`src/rtl/tile_update_writer.sv`:
```
// tile_update_writer: mirrors the falling piece into the tile RAM.
// Clears the board after reset, then erases/redraws the piece on change.

module tile_update_writer #(
  parameter int BOARD_W = 10,
  parameter int BOARD_H = 20
) (
  input  logic            frame_clk,
  input  logic            Reset,
  input  logic [3:0][6:0] blockXPos,
  input  logic [3:0][6:0] blockYPos,
  input  logic [3:0]      blockColor,
  input  logic            tile_ack,
  output logic            tile_we,
  output logic [7:0]      tile_addr,
  output logic [3:0]      tile_wdata,
  output logic            busy,
  output logic            update_done
);

  typedef enum logic [1:0] {
    CLEAR,
    IDLE,
    ERASE,
    DRAW
  } state_t;

  localparam logic [7:0] LAST_ADDR = 8'(BOARD_W * BOARD_H - 1);
  localparam logic [7:0] W8 = 8'(BOARD_W);
  localparam logic [6:0] W7 = 7'(BOARD_W);
  localparam logic [6:0] H7 = 7'(BOARD_H);

  state_t          state, state_n;
  logic [1:0]      slot, slot_n;
  logic [7:0]      clr_addr, clr_addr_n;
  logic [3:0][6:0] drawn_x, drawn_y;
  logic [3:0][6:0] snap_x, snap_y;
  logic [3:0]      drawn_c, snap_c;
  logic            latch, commit, done_n;
  logic [6:0]      cur_x, cur_y;
  logic            in_bounds, changed;
  logic [7:0]      cell_addr;

  assign busy = (state != IDLE);

  assign changed = (blockXPos != drawn_x) ||
                   (blockYPos != drawn_y) ||
                   (blockColor != drawn_c);

  // Select the cell for the current slot: old piece when erasing.
  always_comb begin
    cur_x = snap_x[slot];
    cur_y = snap_y[slot];
    if (state == ERASE) begin
      cur_x = drawn_x[slot];
      cur_y = drawn_y[slot];
    end
    in_bounds = (cur_x < W7) && (cur_y < H7);
    cell_addr = {1'b0, cur_y} * W8 + {1'b0, cur_x};
  end

  // State, slot and clear-address registers.
  always_ff @(posedge frame_clk or posedge Reset) begin
    if (Reset) begin
      state       <= CLEAR;
      slot        <= 2'd0;
      clr_addr    <= 8'd0;
      update_done <= 1'b0;
    end else begin
      state       <= state_n;
      slot        <= slot_n;
      clr_addr    <= clr_addr_n;
      update_done <= done_n;
    end
  end

  // Snapshot on a detected change; commit snapshot once drawn.
  always_ff @(posedge frame_clk or posedge Reset) begin
    if (Reset) begin
      drawn_x <= {4{7'h7F}};
      drawn_y <= {4{7'h7F}};
      drawn_c <= 4'd0;
      snap_x  <= '0;
      snap_y  <= '0;
      snap_c  <= 4'd0;
    end else begin
      if (latch) begin
        snap_x <= blockXPos;
        snap_y <= blockYPos;
        snap_c <= blockColor;
      end
      if (commit) begin
        drawn_x <= snap_x;
        drawn_y <= snap_y;
        drawn_c <= snap_c;
      end
    end
  end

  // Next state and write-port outputs; off-board cells burn one idle cycle.
  always_comb begin
    state_n    = state;
    slot_n     = slot;
    clr_addr_n = clr_addr;
    latch      = 1'b0;
    commit     = 1'b0;
    done_n     = 1'b0;
    tile_we    = 1'b0;
    tile_addr  = 8'd0;
    tile_wdata = 4'd0;
    unique case (state)
      CLEAR: begin
        tile_we   = 1'b1;
        tile_addr = clr_addr;
        if (tile_ack) begin
          if (clr_addr == LAST_ADDR) begin
            state_n = IDLE;
          end else begin
            clr_addr_n = clr_addr + 8'd1;
          end
        end
      end
      IDLE: begin
        if (changed) begin
          latch  = 1'b1;
          slot_n = 2'd0;
          if (blockColor == drawn_c) begin
            state_n = ERASE;
          end else begin
            state_n = DRAW;
          end
        end
      end
      ERASE: begin
        tile_we   = in_bounds;
        tile_addr = in_bounds ? cell_addr : 8'd0;
        if (!in_bounds || tile_ack) begin
          slot_n = slot + 2'd1;
          if (slot == 2'd3) begin
            state_n = DRAW;
            slot_n  = 2'd0;
          end
        end
      end
      DRAW: begin
        tile_we    = in_bounds;
        tile_addr  = in_bounds ? cell_addr : 8'd0;
        tile_wdata = in_bounds ? snap_c : 4'd0;
        if (!in_bounds || tile_ack) begin
          slot_n = slot + 2'd1;
          if (slot == 2'd3) begin
            state_n = IDLE;
            slot_n  = 2'd0;
            commit  = 1'b1;
            done_n  = 1'b1;
          end
        end
      end
    endcase
    if (Reset) begin
      tile_we    = 1'b0;
      tile_addr  = 8'd0;
      tile_wdata = 4'd0;
    end
  end

endmodule

```
`config.mk`:
```
export PLATFORM = ihp-sg13g2
export DESIGN_NAME = tile_update_writer
export DESIGN_NICKNAME = d
export VERILOG_FILES = /design/src/rtl/tile_update_writer.sv
export SDC_FILE = /design/constraint.sdc
export NUM_CORES = 1
export LEC_CHECK = 0
export ABC_AREA = 1
export BUFFER_PORTS_ARGS = -buffer_cell sg13g2_buf_4
export CAP_MARGIN = 20
export CORE_MARGIN = 20
export CORE_UTILIZATION = 50
export DETAILED_ROUTE_END_ITERATION = 12
export PLACE_DENSITY = 0.78
export SLEW_MARGIN = 20
export SYNTH_ARGS = -nofsm -noshare
export SYNTH_HDL_FRONTEND = slang
export SYNTH_SLANG_ARGS = --single-unit
```
`constraint.sdc`:
```
create_clock -name frame_clk -period 5 [get_ports frame_clk]
set_input_delay 0.75 -clock frame_clk [delete_from_list [all_inputs] [get_ports frame_clk]]
set_output_delay 0.75 -clock frame_clk [all_outputs]
set_load 0.005 [all_outputs]
```
==> flow_metrics.tcl, run 1 <==
set metrics [dict create \
    outcome "finished with violations" \
    violations "max-fanout violations" \
    dp_hpwl_mm 22.85 \
    grt_pass1_vias 6345 \
    area_growth_pct 18.43 \
    slowest_stage "o21ai_1" \
    cts_max_level 5 \
    fin_tns_setup_ns 0 \
    synth_fp_nets 901 \
    die-area_sq_um 42140 \
    place.gp.congestion 0.5148 \
    setup_viol 0 \
    cp_num_buf_inv 4 \
    fill_cells 1364 \
    pwr_density_cell_nw_per_um2 366.0 \
    peakVddDrop_uv 10020 \
    io_buffers 77 \
    skew_ns 0.01411 \
    cts_tree "built" \
    tightestPinTransition_ns 0.3523 \
    die_w_um 205.3 \
    clockRootBuffer "buf_8" \
    layout_setup_ws_ns 1.537 \
    synth_area_leaders "dfrbpq_1 48%, nand2_1 8.3%, mux2_1 6.2%, o21ai_1 6.2%, xor2_1 3.9%" \
    p_leak_uw 0.7855 \
    cp_top_family "simple AND/OR/NAND/NOR gates" \
    grtUsageTotal 0.09282 \
    drt-total-wl_mm 29.05 \
    antenna_found_initial 0 \
    netSwitchingFraction 0.3228 \
    p_total_uw 5920 \
    yosysTopAreaCell "dfrbpq_1" \
    crit_type "reg2out" \
    yosys.cell_types.count 33 \
    cpPeakStageDelay_ns 0.29 \
    drc 0 \
    drt-metal2-wl_mm 14.40 \
    layout.nets 1061 \
    syn_area_sq_um 13660 \
    critPathMaxFanout 8 \
    overflow 0 \
    cp-end-kind "primary output" \
    ys_seq_area_frac 0.4771 \
    cp.required_ns 4.25 \
    die_height_um 205.3 \
    worstPathArrival_ns 2.71 \
    clock.fmax_mhz 288.8 \
    grt_pass1_wl_mm 44.32 \
    syn_inst 838 \
    critPathLaunchType "flip-flop" \
    core-area_sq_um 26760 \
    rsz0062_at_grt "no" \
    rows 43 \
    hold_class "reg2reg" \
    min_period_ns 3.463 \
    ant_nets 0 \
    relSlewSlack 0.8595 \
    drtIter0Drc 384 \
    grt_max_degree 17 \
    netSwitchingPower_uw 1911 \
    path_cells "buf_1 -> nor2_2 -> buf_1 -> nand2_1 -> nand3_1 -> o21ai_1 -> nor2_2 -> nor3_1 -> o21ai_1 -> nor2_2 -> inv_4 -> nor2_2 -> and2_1 -> o21ai_1 -> a21oi_2 -> buf_4" \
    place_ws_ns 1.948 \
    clock_latency_ns 0.38 \
    postCtsHoldBufs 0 \
    fin_crit_sh 0.6926 \
    final_hold_viol_count 0 \
    synth_top_cell_area_share 0.4771 \
    nWellTaps 0 \
    routedWlPerCell_um 29.02 \
    max_cap_viol_count 0 \
    comb_power_share 0.358 \
    crit_top_cell "nor2_2" \
    post-cts-setup-buffers 0 \
    syn_avg_cell_area_sq_um 16.30 \
    cts.sinks 133 \
    hold_ws_ns 0.2736 \
    start_util 0.5103 \
    n_antenna_cell 0 \
    finalMaxSlewViolations 0 \
    vias 6316 \
    drv_fanout 1 \
    pwr-share-clk 0.228 \
    ys_ff_latch 133 \
    via_per_inst 6.310 \
    seq_power_share 0.415 \
    cts_made_buffers 49 \
    drt_first_pass_iters 5 \
    intPower_uw 4009 \
    ctsResizeCount 0 \
    io_pins 78 \
    wl_metal4_mm 1.301 \
    clk_pin_slew_worst_paths_ns 0.03 \
    yosysWarnings 1 \
    wl_metal3_mm 13.30 \
    drive_gt1_frac 0.1588 \
    cts_max_path_buffers 3 \
]
==> final timing paths <==
path | from | endpoint | slack, ns | depth (start not counted)
worst max register to register | slot[0] | drawn_x[9] | 1.95 | 18
worst min-delay path | snap_y[10] | drawn_y[10] | 0.27 | 1
worst max-delay path | slot[0] | tile_addr[5] | 1.54 | 16
max in group asynchronous | Reset | snap_x[21] | 3.14 | 7
min in group asynchronous | Reset | drawn_y[19] | 0.73 | 2
worst min register to register | snap_y[10] | drawn_y[10] | 0.27 | 1
==> sequential cells by signal, summed over array words and instances (netlist names) <==
signal / count
snap_x: 28
snap_y: 28
clr_addr: 8
slot: 2
drawn_y: 28
drawn_c: 4
drawn_x: 28
update_done: 1
snap_c: 4
state: 2
==> synthesized netlist by cell type <==
| library cell | instances |
|---|---|
| a21o_1 | 1 |
| a21oi_1 | 34 |
| a21oi_2 | 8 |
| a221oi_1 | 8 |
| a22oi_1 | 8 |
| and2_1 | 1 |
| and4_1 | 1 |
| buf_1 | 11 |
| buf_16 | 1 |
| buf_2 | 8 |
| buf_4 | 7 |
| buf_8 | 16 |
| dfrbpq_1 | 133 |
| inv_1 | 47 |
| inv_2 | 2 |
| inv_4 | 4 |
| inv_8 | 1 |
| mux2_1 | 47 |
| nand2_1 | 157 |
| nand2_2 | 11 |
| nand2b_1 | 37 |
| nand3_1 | 47 |
| nand3b_1 | 2 |
| nand4_1 | 10 |
| nor2_1 | 36 |
| nor2_2 | 7 |
| nor2b_1 | 16 |
| nor3_1 | 10 |
| nor4_1 | 7 |
| o21ai_1 | 93 |
| or2_1 | 1 |
| xnor2_1 | 29 |
| xor2_1 | 37 |
==> final cells by class <==
type                            instances  area (sq um)  area share
Clock buffer                           49          1504     0.09300
Inverter                               54         332.0     0.02053
Timing Repair Buffer                  152          1662      0.1028
Multi-Input combinational cell        608          6133      0.3792
Sequential cell                       133          6516      0.4028
Clock inverter                          5         27.22    0.001683
==> placed cells by master (no fill, tap or decap), types with 10 or more instances in the layout <==
cell and instances:
nand3_1 47, buf_16 16, buf_8 33, nor2b_1 16, nor3_1 10, nand4_1 10
nand2b_1 37, nor2_1 36, a21oi_1 34, nand2_2 11, xnor2_1 29, buf_4 77
mux2_1 47, inv_1 52, o21ai_1 93, xor2_1 37, nand2_1 157, dfrbpq_1 133
buf_1 75
==> power groups by stage <==
stage	clock (uW)	combinational [uW]	sequential [uW]
after floorplan	0	1760	2340
after global placement	0	2030	2450
after detailed placement	0	2080	2460
after CTS	1350	2100	2450
after global routing	1400	2340	2500
final	1350	2120	2450
==> worst register-to-register path, delay by kind of cell, from the launching register on <==
family / cells / stage delay, ns
AO/OA/AOI/OAI: 3 / 0.43
buffers and inverters: 6 / 1.22
flip-flops: 1 / 0.27
AND/OR/NAND/NOR: 9 / 1.01
==> metrics by stage <==
stage | instance area (sq um) | instances | utilization
2_1_floorplan | 13660 | 838 | -
3_3_place_gp | 14640 | 947 | 0.5472
3_5_place_dp | 14640 | 947 | 0.5472
4_1_cts | 16170 | 1001 | 0.6044
5_1_grt | 16170 | 1001 | 0.6044
6_report | 16170 | 1001 | 0.6044
==> kinds of logic after synthesis <==
| kind of cell | synth area share |
|---|---|
| multiplexers | 0.06244 |
| flip-flops | 0.4771 |
| AO/OA/AOI/OAI | 0.1087 |
| XOR/XNOR | 0.07015 |
| AND/OR/NAND/NOR | 0.2078 |
| buffers and inverters | 0.07387 |
==> metal layers <==
metal,part of all wire,track usage
Metal2,0.50,0.2246
Metal4,0.045,0.001580
Metal3,0.46,0.1530
Metal5,0.0015,0
Note: power is estimated with default switching activity, not from simulation.
==> inputs of run 2 (changes only) <==
==> constraint.sdc (replaced) <==
create_clock -name frame_clk -period 3.4 [get_ports frame_clk]
set_input_delay 0.51 -clock frame_clk [delete_from_list [all_inputs] [get_ports frame_clk]]
set_output_delay 0.51 -clock frame_clk [all_outputs]
set_load 0.005 [all_outputs]
==> run 2 against run 1 <==
Against the previous run: critical endpoint is now tile_addr[7]; power rose by 48%; highest routed layer is now Metal4; worst setup slack worse by 1.3 ns; the flow still finishes with violations (max-fanout violations); largest cell class unchanged; clock skew fell by 0.0033 ns; combinational power increased by 49%; critical path depth increased by 3; sequential share of layout area down 0.14 points; non-clock buffer count is 4 higher.
==> flow_metrics.tcl, run 2 (synthesis gave the netlist of run 1 again) <==
set metrics [dict create \
    relSlewSlack 0.8488 \
    drt-total-wl_mm 29.95 \
    fin_area_sq_um 16230 \
    drtIter0Drc 453 \
    nWellTaps 0 \
    intPower_uw 5906 \
    critPathMaxFanout 8 \
    layout_common_cells "157 x nand2_1, 133 x dfrbpq_1, 93 x o21ai_1" \
    layout.nets 1065 \
    ant_nets 0 \
    place.gp.congestion 0.5151 \
    clk_pin_slew_worst_paths_ns 0.03 \
    grt_pass1_wl_mm 45.58 \
    final_hold_viol_count 0 \
    die_height_um 205.3 \
    n_antenna_cell 0 \
    fin_crit_sh 0.9174 \
    worstSetupStartpoint "slot[1]" \
    die-area_sq_um 42140 \
    dpl_cell_area_sq_um 14670 \
    cts.sinks 133 \
    io_buffers 77 \
    start_util 0.5103 \
    wl_metal4_mm 1.607 \
    p_total_uw 8765 \
    worstPathArrival_ns 2.61 \
    fin_util 0.6064 \
    cts_max_path_buffers 3 \
    cts_tree "built" \
    outcome "finished with violations" \
    worstReg2RegStart "slot[1]" \
    p_leak_uw 0.7798 \
    die_w_um 205.3 \
    core-area_sq_um 26760 \
    comb_power_share 0.360 \
    max_cap_viol_count 0 \
    setup_viol 0 \
    tightestPinTransition_ns 0.3790 \
    drt-metal2-wl_mm 14.65 \
    area_growth_pct 18.83 \
    grt_max_degree 17 \
    crit_type "reg2out" \
    pwr_density_cell_nw_per_um2 540.1 \
    routedWlPerCell_um 29.80 \
    antenna_found_initial 0 \
    clockRootBuffer "buf_8" \
    cts_max_level 5 \
    cp-end-kind "primary output" \
    dp_hpwl_mm 23.40 \
    via_per_inst 6.351 \
    cts_made_buffers 49 \
    drc 0 \
    critPathLaunchType "flip-flop" \
    skew_ns 0.01083 \
    final_cells 1005 \
    drt_first_pass_iters 4 \
    layout_commonest_cell "nand2_1" \
    wl_metal3_mm 13.70 \
    netSwitchingFraction 0.3261 \
    netSwitchingPower_uw 2858 \
    fin_tns_setup_ns 0 \
    drive_gt1_frac 0.1642 \
    hp-start "snap_y[10]" \
    min_period_ns 3.119 \
    violations "max-fanout violations" \
    grt_pass1_vias 6419 \
    rsz0062_at_grt "no" \
    hold_class "reg2reg" \
    vias 6383 \
    pwr-share-clk 0.226 \
    seq_power_share 0.414 \
    finalMaxSlewViolations 0 \
    drv_fanout 1 \
    dpl.cell_count 949 \
    grtUsageTotal 0.09573 \
    rows 43 \
    overflow 0 \
    io_pins 78 \
    clock.fmax_mhz 320.6 \
    peakVddDrop_uv 13950 \
    clock_latency_ns 0.37 \
    cp.required_ns 2.89 \
]
## run 2: worst max-delay path, stage by stage, from the launching register on
cell      delay (ns)
dfrbpq_1        0.30
nand2_2         0.19
inv_2           0.11
buf_1           0.22
buf_1           0.21
a21oi_1         0.11
nand3_1         0.06
nand2_1         0.10
nor2_1          0.12
a21oi_2         0.06
inv_1           0.07
a21oi_2         0.08
o21ai_1         0.15
nand2_2         0.09
nand2_1         0.05
nand2_2         0.06
nand2_2         0.04
nand2_2         0.05
a21oi_2         0.07
buf_4           0.10
## run 2: metal layers
layer | vias to the layer above | track usage | part of all wire
Metal1 | 3234 | - | -
Metal2 | 2942 | 0.2280 | 0.49
Metal3 | 207 | 0.1561 | 0.46
Metal4 | 0 | 0.007480 | 0.054
Metal5 | - | 0 | 0
## run 2: repair_timing
action / 4_1_cts / 5_1_grt
setup endpoints to repair: 0 / 1
hold endpoints to repair: 0 / 0
hold buffers: 0 / 0
gates resized for setup: 0 / 0
setup buffers: 0 / 2
## run 2: worst paths after layout
kind | end | slack (ns) | cells past startpoint
min | drawn_y[10] | 0.27 | 1
max in group asynchronous | drawn_x[3] | 1.79 | 7
max | tile_addr[7] | 0.28 | 19
min reg2reg | drawn_y[10] | 0.27 | 1
min in group asynchronous | clr_addr[0] | 0.42 | 2
max reg2reg | drawn_x[11] | 0.70 | 17
## run 2: stage by stage
step | worst slack (ns) | hold WS [ns]
finish | 0.2808 | 0.2714
detailed placement | 0.6784 | 0.2666
global placement | 0.7383 | 0.2645
CTS | 0.2529 | 0.2728
floorplan | 0.6885 | 0.2572
global route | 0.009081 | 0.2855
## run 2: final cells by class
type / count / area, sq um
Sequential cell: 133 / 6516
Clock buffer: 49 / 1504
Inverter: 54 / 333.9
Clock inverter: 5 / 27.22
Timing Repair Buffer: 156 / 1715
Fill cell: 1371 / 10530
Multi-Input combinational cell: 608 / 6133
## run 2: power by group through the flow
stage	clock network, uW	logic, uW	registers, uW
4_1_cts	1990	3110	3630
3_5_place_dp	0	3070	3630
5_1_grt	2070	3480	3700
2_1_floorplan	0	2580	3420
6_report	1980	3160	3630
3_3_place_gp	0	3000	3630
==> inputs of run 3 (changes only) <==
--- a/config.mk
+++ b/config.mk
@@ -7,11 +7,11 @@
 export LEC_CHECK = 0
 export ABC_AREA = 1
 export BUFFER_PORTS_ARGS = -buffer_cell sg13g2_buf_4
-export CAP_MARGIN = 20
+export CAP_MARGIN = 15
 export CORE_MARGIN = 20
-export CORE_UTILIZATION = 50
+export CORE_UTILIZATION = 40
 export DETAILED_ROUTE_END_ITERATION = 12
-export PLACE_DENSITY = 0.78
+export PLACE_DENSITY = 0.66
 export SLEW_MARGIN = 20
 export SYNTH_ARGS = -nofsm -noshare
 export SYNTH_HDL_FRONTEND = slang
==> run 3 against run 2 <==
Against the previous run: the flow still finishes with violations (max-fanout violations); worst setup slack worse by 0.028 ns; routed wire length up 2.4%; critical path type unchanged; utilization down 12 points; hold slack about the same; largest power group unchanged; final cell count down 0.30%; combinational power about the same; critical endpoint unchanged.
==> flow_metrics.tcl, run 3 (synthesis gave the netlist of run 1 again) <==
set metrics [dict create \
    overflow 0 \
    grt_pass1_wl_mm 46.66 \
    ff2ff_setup_slack_ns 0.67 \
    drive_gt1_frac 0.1647 \
    slowest_stage "dfrbpq_1" \
    place.gp.congestion 0.5018 \
    ctsResizeCount 0 \
    r2r-end "drawn_x[9]" \
    finalMaxSlewViolations 0 \
    reg2reg_depth 18 \
    start_util 0.4084 \
    worstReg2RegStart "slot[0]" \
    cpPeakStageDelay_ns 0.25 \
    io_buffers 77 \
    vias 6255 \
    die_w_um 224.8 \
    critPathMaxFanout 8 \
    postCtsHoldBufs 0 \
    fin_crit_sh 0.9255 \
    seq_area_sq_um 6516 \
    clock.fmax_mhz 317.8 \
    path_cells "buf_1 -> nand2_2 -> inv_2 -> buf_1 -> a21oi_1 -> nand3_1 -> nand2_1 -> nor2_1 -> a21oi_2 -> inv_1 -> a21oi_2 -> o21ai_1 -> nand2_2 -> nand2_1 -> nand2_2 -> nand2_2 -> nand2_2 -> a21oi_2 -> buf_4" \
    holdPathEnd "drawn_y[10]" \
    cp-end-kind "primary output" \
    drt-total-wl_mm 30.67 \
    min_period_ns 3.147 \
    drc 0 \
    grt_pass1_vias 6606 \
    grtUsageTotal 0.08150 \
    place_ws_ns 0.6356 \
    worstSetupStartpoint "slot[0]" \
    holdPathStages 1 \
    post-cts-setup-buffers 0 \
    n_antenna_cell 0 \
    via_per_inst 6.243 \
    cp_top_family "simple AND/OR/NAND/NOR gates" \
    area_growth_pct 18.57 \
    violations "max-fanout violations" \
    crit_type "reg2out" \
    drtIter0Drc 335 \
    wl_metal4_mm 1.513 \
    pwr-share-clk 0.226 \
    netSwitchingFraction 0.3268 \
    die-area_sq_um 50520 \
    layout.nets 1062 \
    clk_pin_slew_worst_paths_ns 0.03 \
    tightestPinTransition_ns 0.3446 \
    pwr_density_cell_nw_per_um2 541.9 \
    comb_power_share 0.362 \
    rsz0062_at_grt "no" \
    die_height_um 224.8 \
    worstPathArrival_ns 2.64 \
    hold_ws_ns 0.2714 \
    nWellTaps 0 \
    drt-metal2-wl_mm 15.24 \
    io_pins 78 \
    dp_hpwl_mm 24.46 \
    fin_tns_setup_ns 0 \
    cts.sinks 133 \
    drt_first_pass_iters 5 \
    ant_nets 0 \
    cp.required_ns 2.89 \
    cts_max_path_buffers 3 \
    outcome "finished with violations" \
    clock_latency_ns 0.38 \
    cp_num_buf_inv 5 \
    rows 48 \
    layout_common_cells "157 x nand2_1, 133 x dfrbpq_1, 93 x o21ai_1" \
    multiInputGateArea_sq_um 6136 \
    grt_max_degree 17 \
    crit_top_cell "nand2_2" \
    relSlewSlack 0.8626 \
    cts_made_buffers 49 \
    setup_viol 0 \
    critPathLaunchType "flip-flop" \
    core-area_sq_um 33440 \
    fill_cells 1954 \
    layout_setup_ws_ns 0.2532 \
    peakVddDrop_uv 14430 \
    clockRootBuffer "buf_8" \
    skew_ns 0.01823 \
    max_cap_viol_count 0 \
    hp-start "snap_y[10]" \
    wl_metal3_mm 13.90 \
    antenna_found_initial 0 \
    hold_class "reg2reg" \
    routedWlPerCell_um 30.61 \
    layout_commonest_cell "nand2_1" \
    cts_max_level 5 \
    intPower_uw 5906 \
    p_leak_uw 1.190 \
    netSwitchingPower_uw 2868 \
    final_hold_viol_count 0 \
    seq_power_share 0.412 \
    drv_fanout 1 \
    cts_tree "built" \
]
[run 3: cell count changes in the layout (fill, tap and decap cells not counted)]
cell	previous run	this run
buf_8	34	33
nor2_2	7	8
nor2_1	36	35
buf_1	74	72
[run 3: how the worst max path moves through the flow]
stage / to / slack [ns] / depth (start not counted)
finish: tile_addr[7] / 0.25 / 19
global route: tile_addr[7] / 0.01 / 17
global placement: tile_addr[7] / 0.68 / 21
floorplan: tile_wdata[0] / 0.69 / 4
detailed placement: tile_addr[7] / 0.64 / 21
CTS: tile_addr[7] / 0.24 / 21
[run 3: area by class of cell]
type	count	share of cell area
Clock inverter	5	0.001681
Timing Repair Buffer	153	0.1035
Clock buffer	49	0.09289
Sequential cell	133	0.4024
Multi-Input combinational cell	608	0.3789
Inverter	54	0.02062
[run 3: worst reg2reg max path, delay by kind of cell, from the launching register on]
kind	cells	stage delay [ns]
buf+inv	6	1.03
simple gates	9	0.97
compound gates	3	0.38
flops	1	0.23
[run 3: power by group through the flow]
stage,sequential (uW),combinational [uW],clock (uW)
detailed placement,3630,3110,0
finish,3610,3180,1980
CTS,3620,3130,1990
global route,3690,3530,2080
global placement,3630,3070,0
floorplan,3420,2580,0
[run 3: stage by stage]
stage | cells | total power, uW | util | cell area [sq um]
after floorplan | 838 | 6006 | - | 13660
after global placement | 948 | 6709 | 0.4383 | 14660
after detailed placement | 948 | 6741 | 0.4383 | 14660
after CTS | 1002 | 8749 | 0.4840 | 16190
after global routing | 1002 | 9295 | 0.4842 | 16190
final | 1002 | 8776 | 0.4842 | 16190
[run 3: per-layer routing]
| layer | track usage | part of all wire | up-vias |
|---|---|---|---|
| Metal3 | 0.1343 | 0.45 | 175 |
| Metal2 | 0.1947 | 0.50 | 2857 |
| Metal1 | - | - | 3221 |
| Metal5 | 0 | 0.00059 | - |
| Metal4 | 0.003797 | 0.049 | 2 |
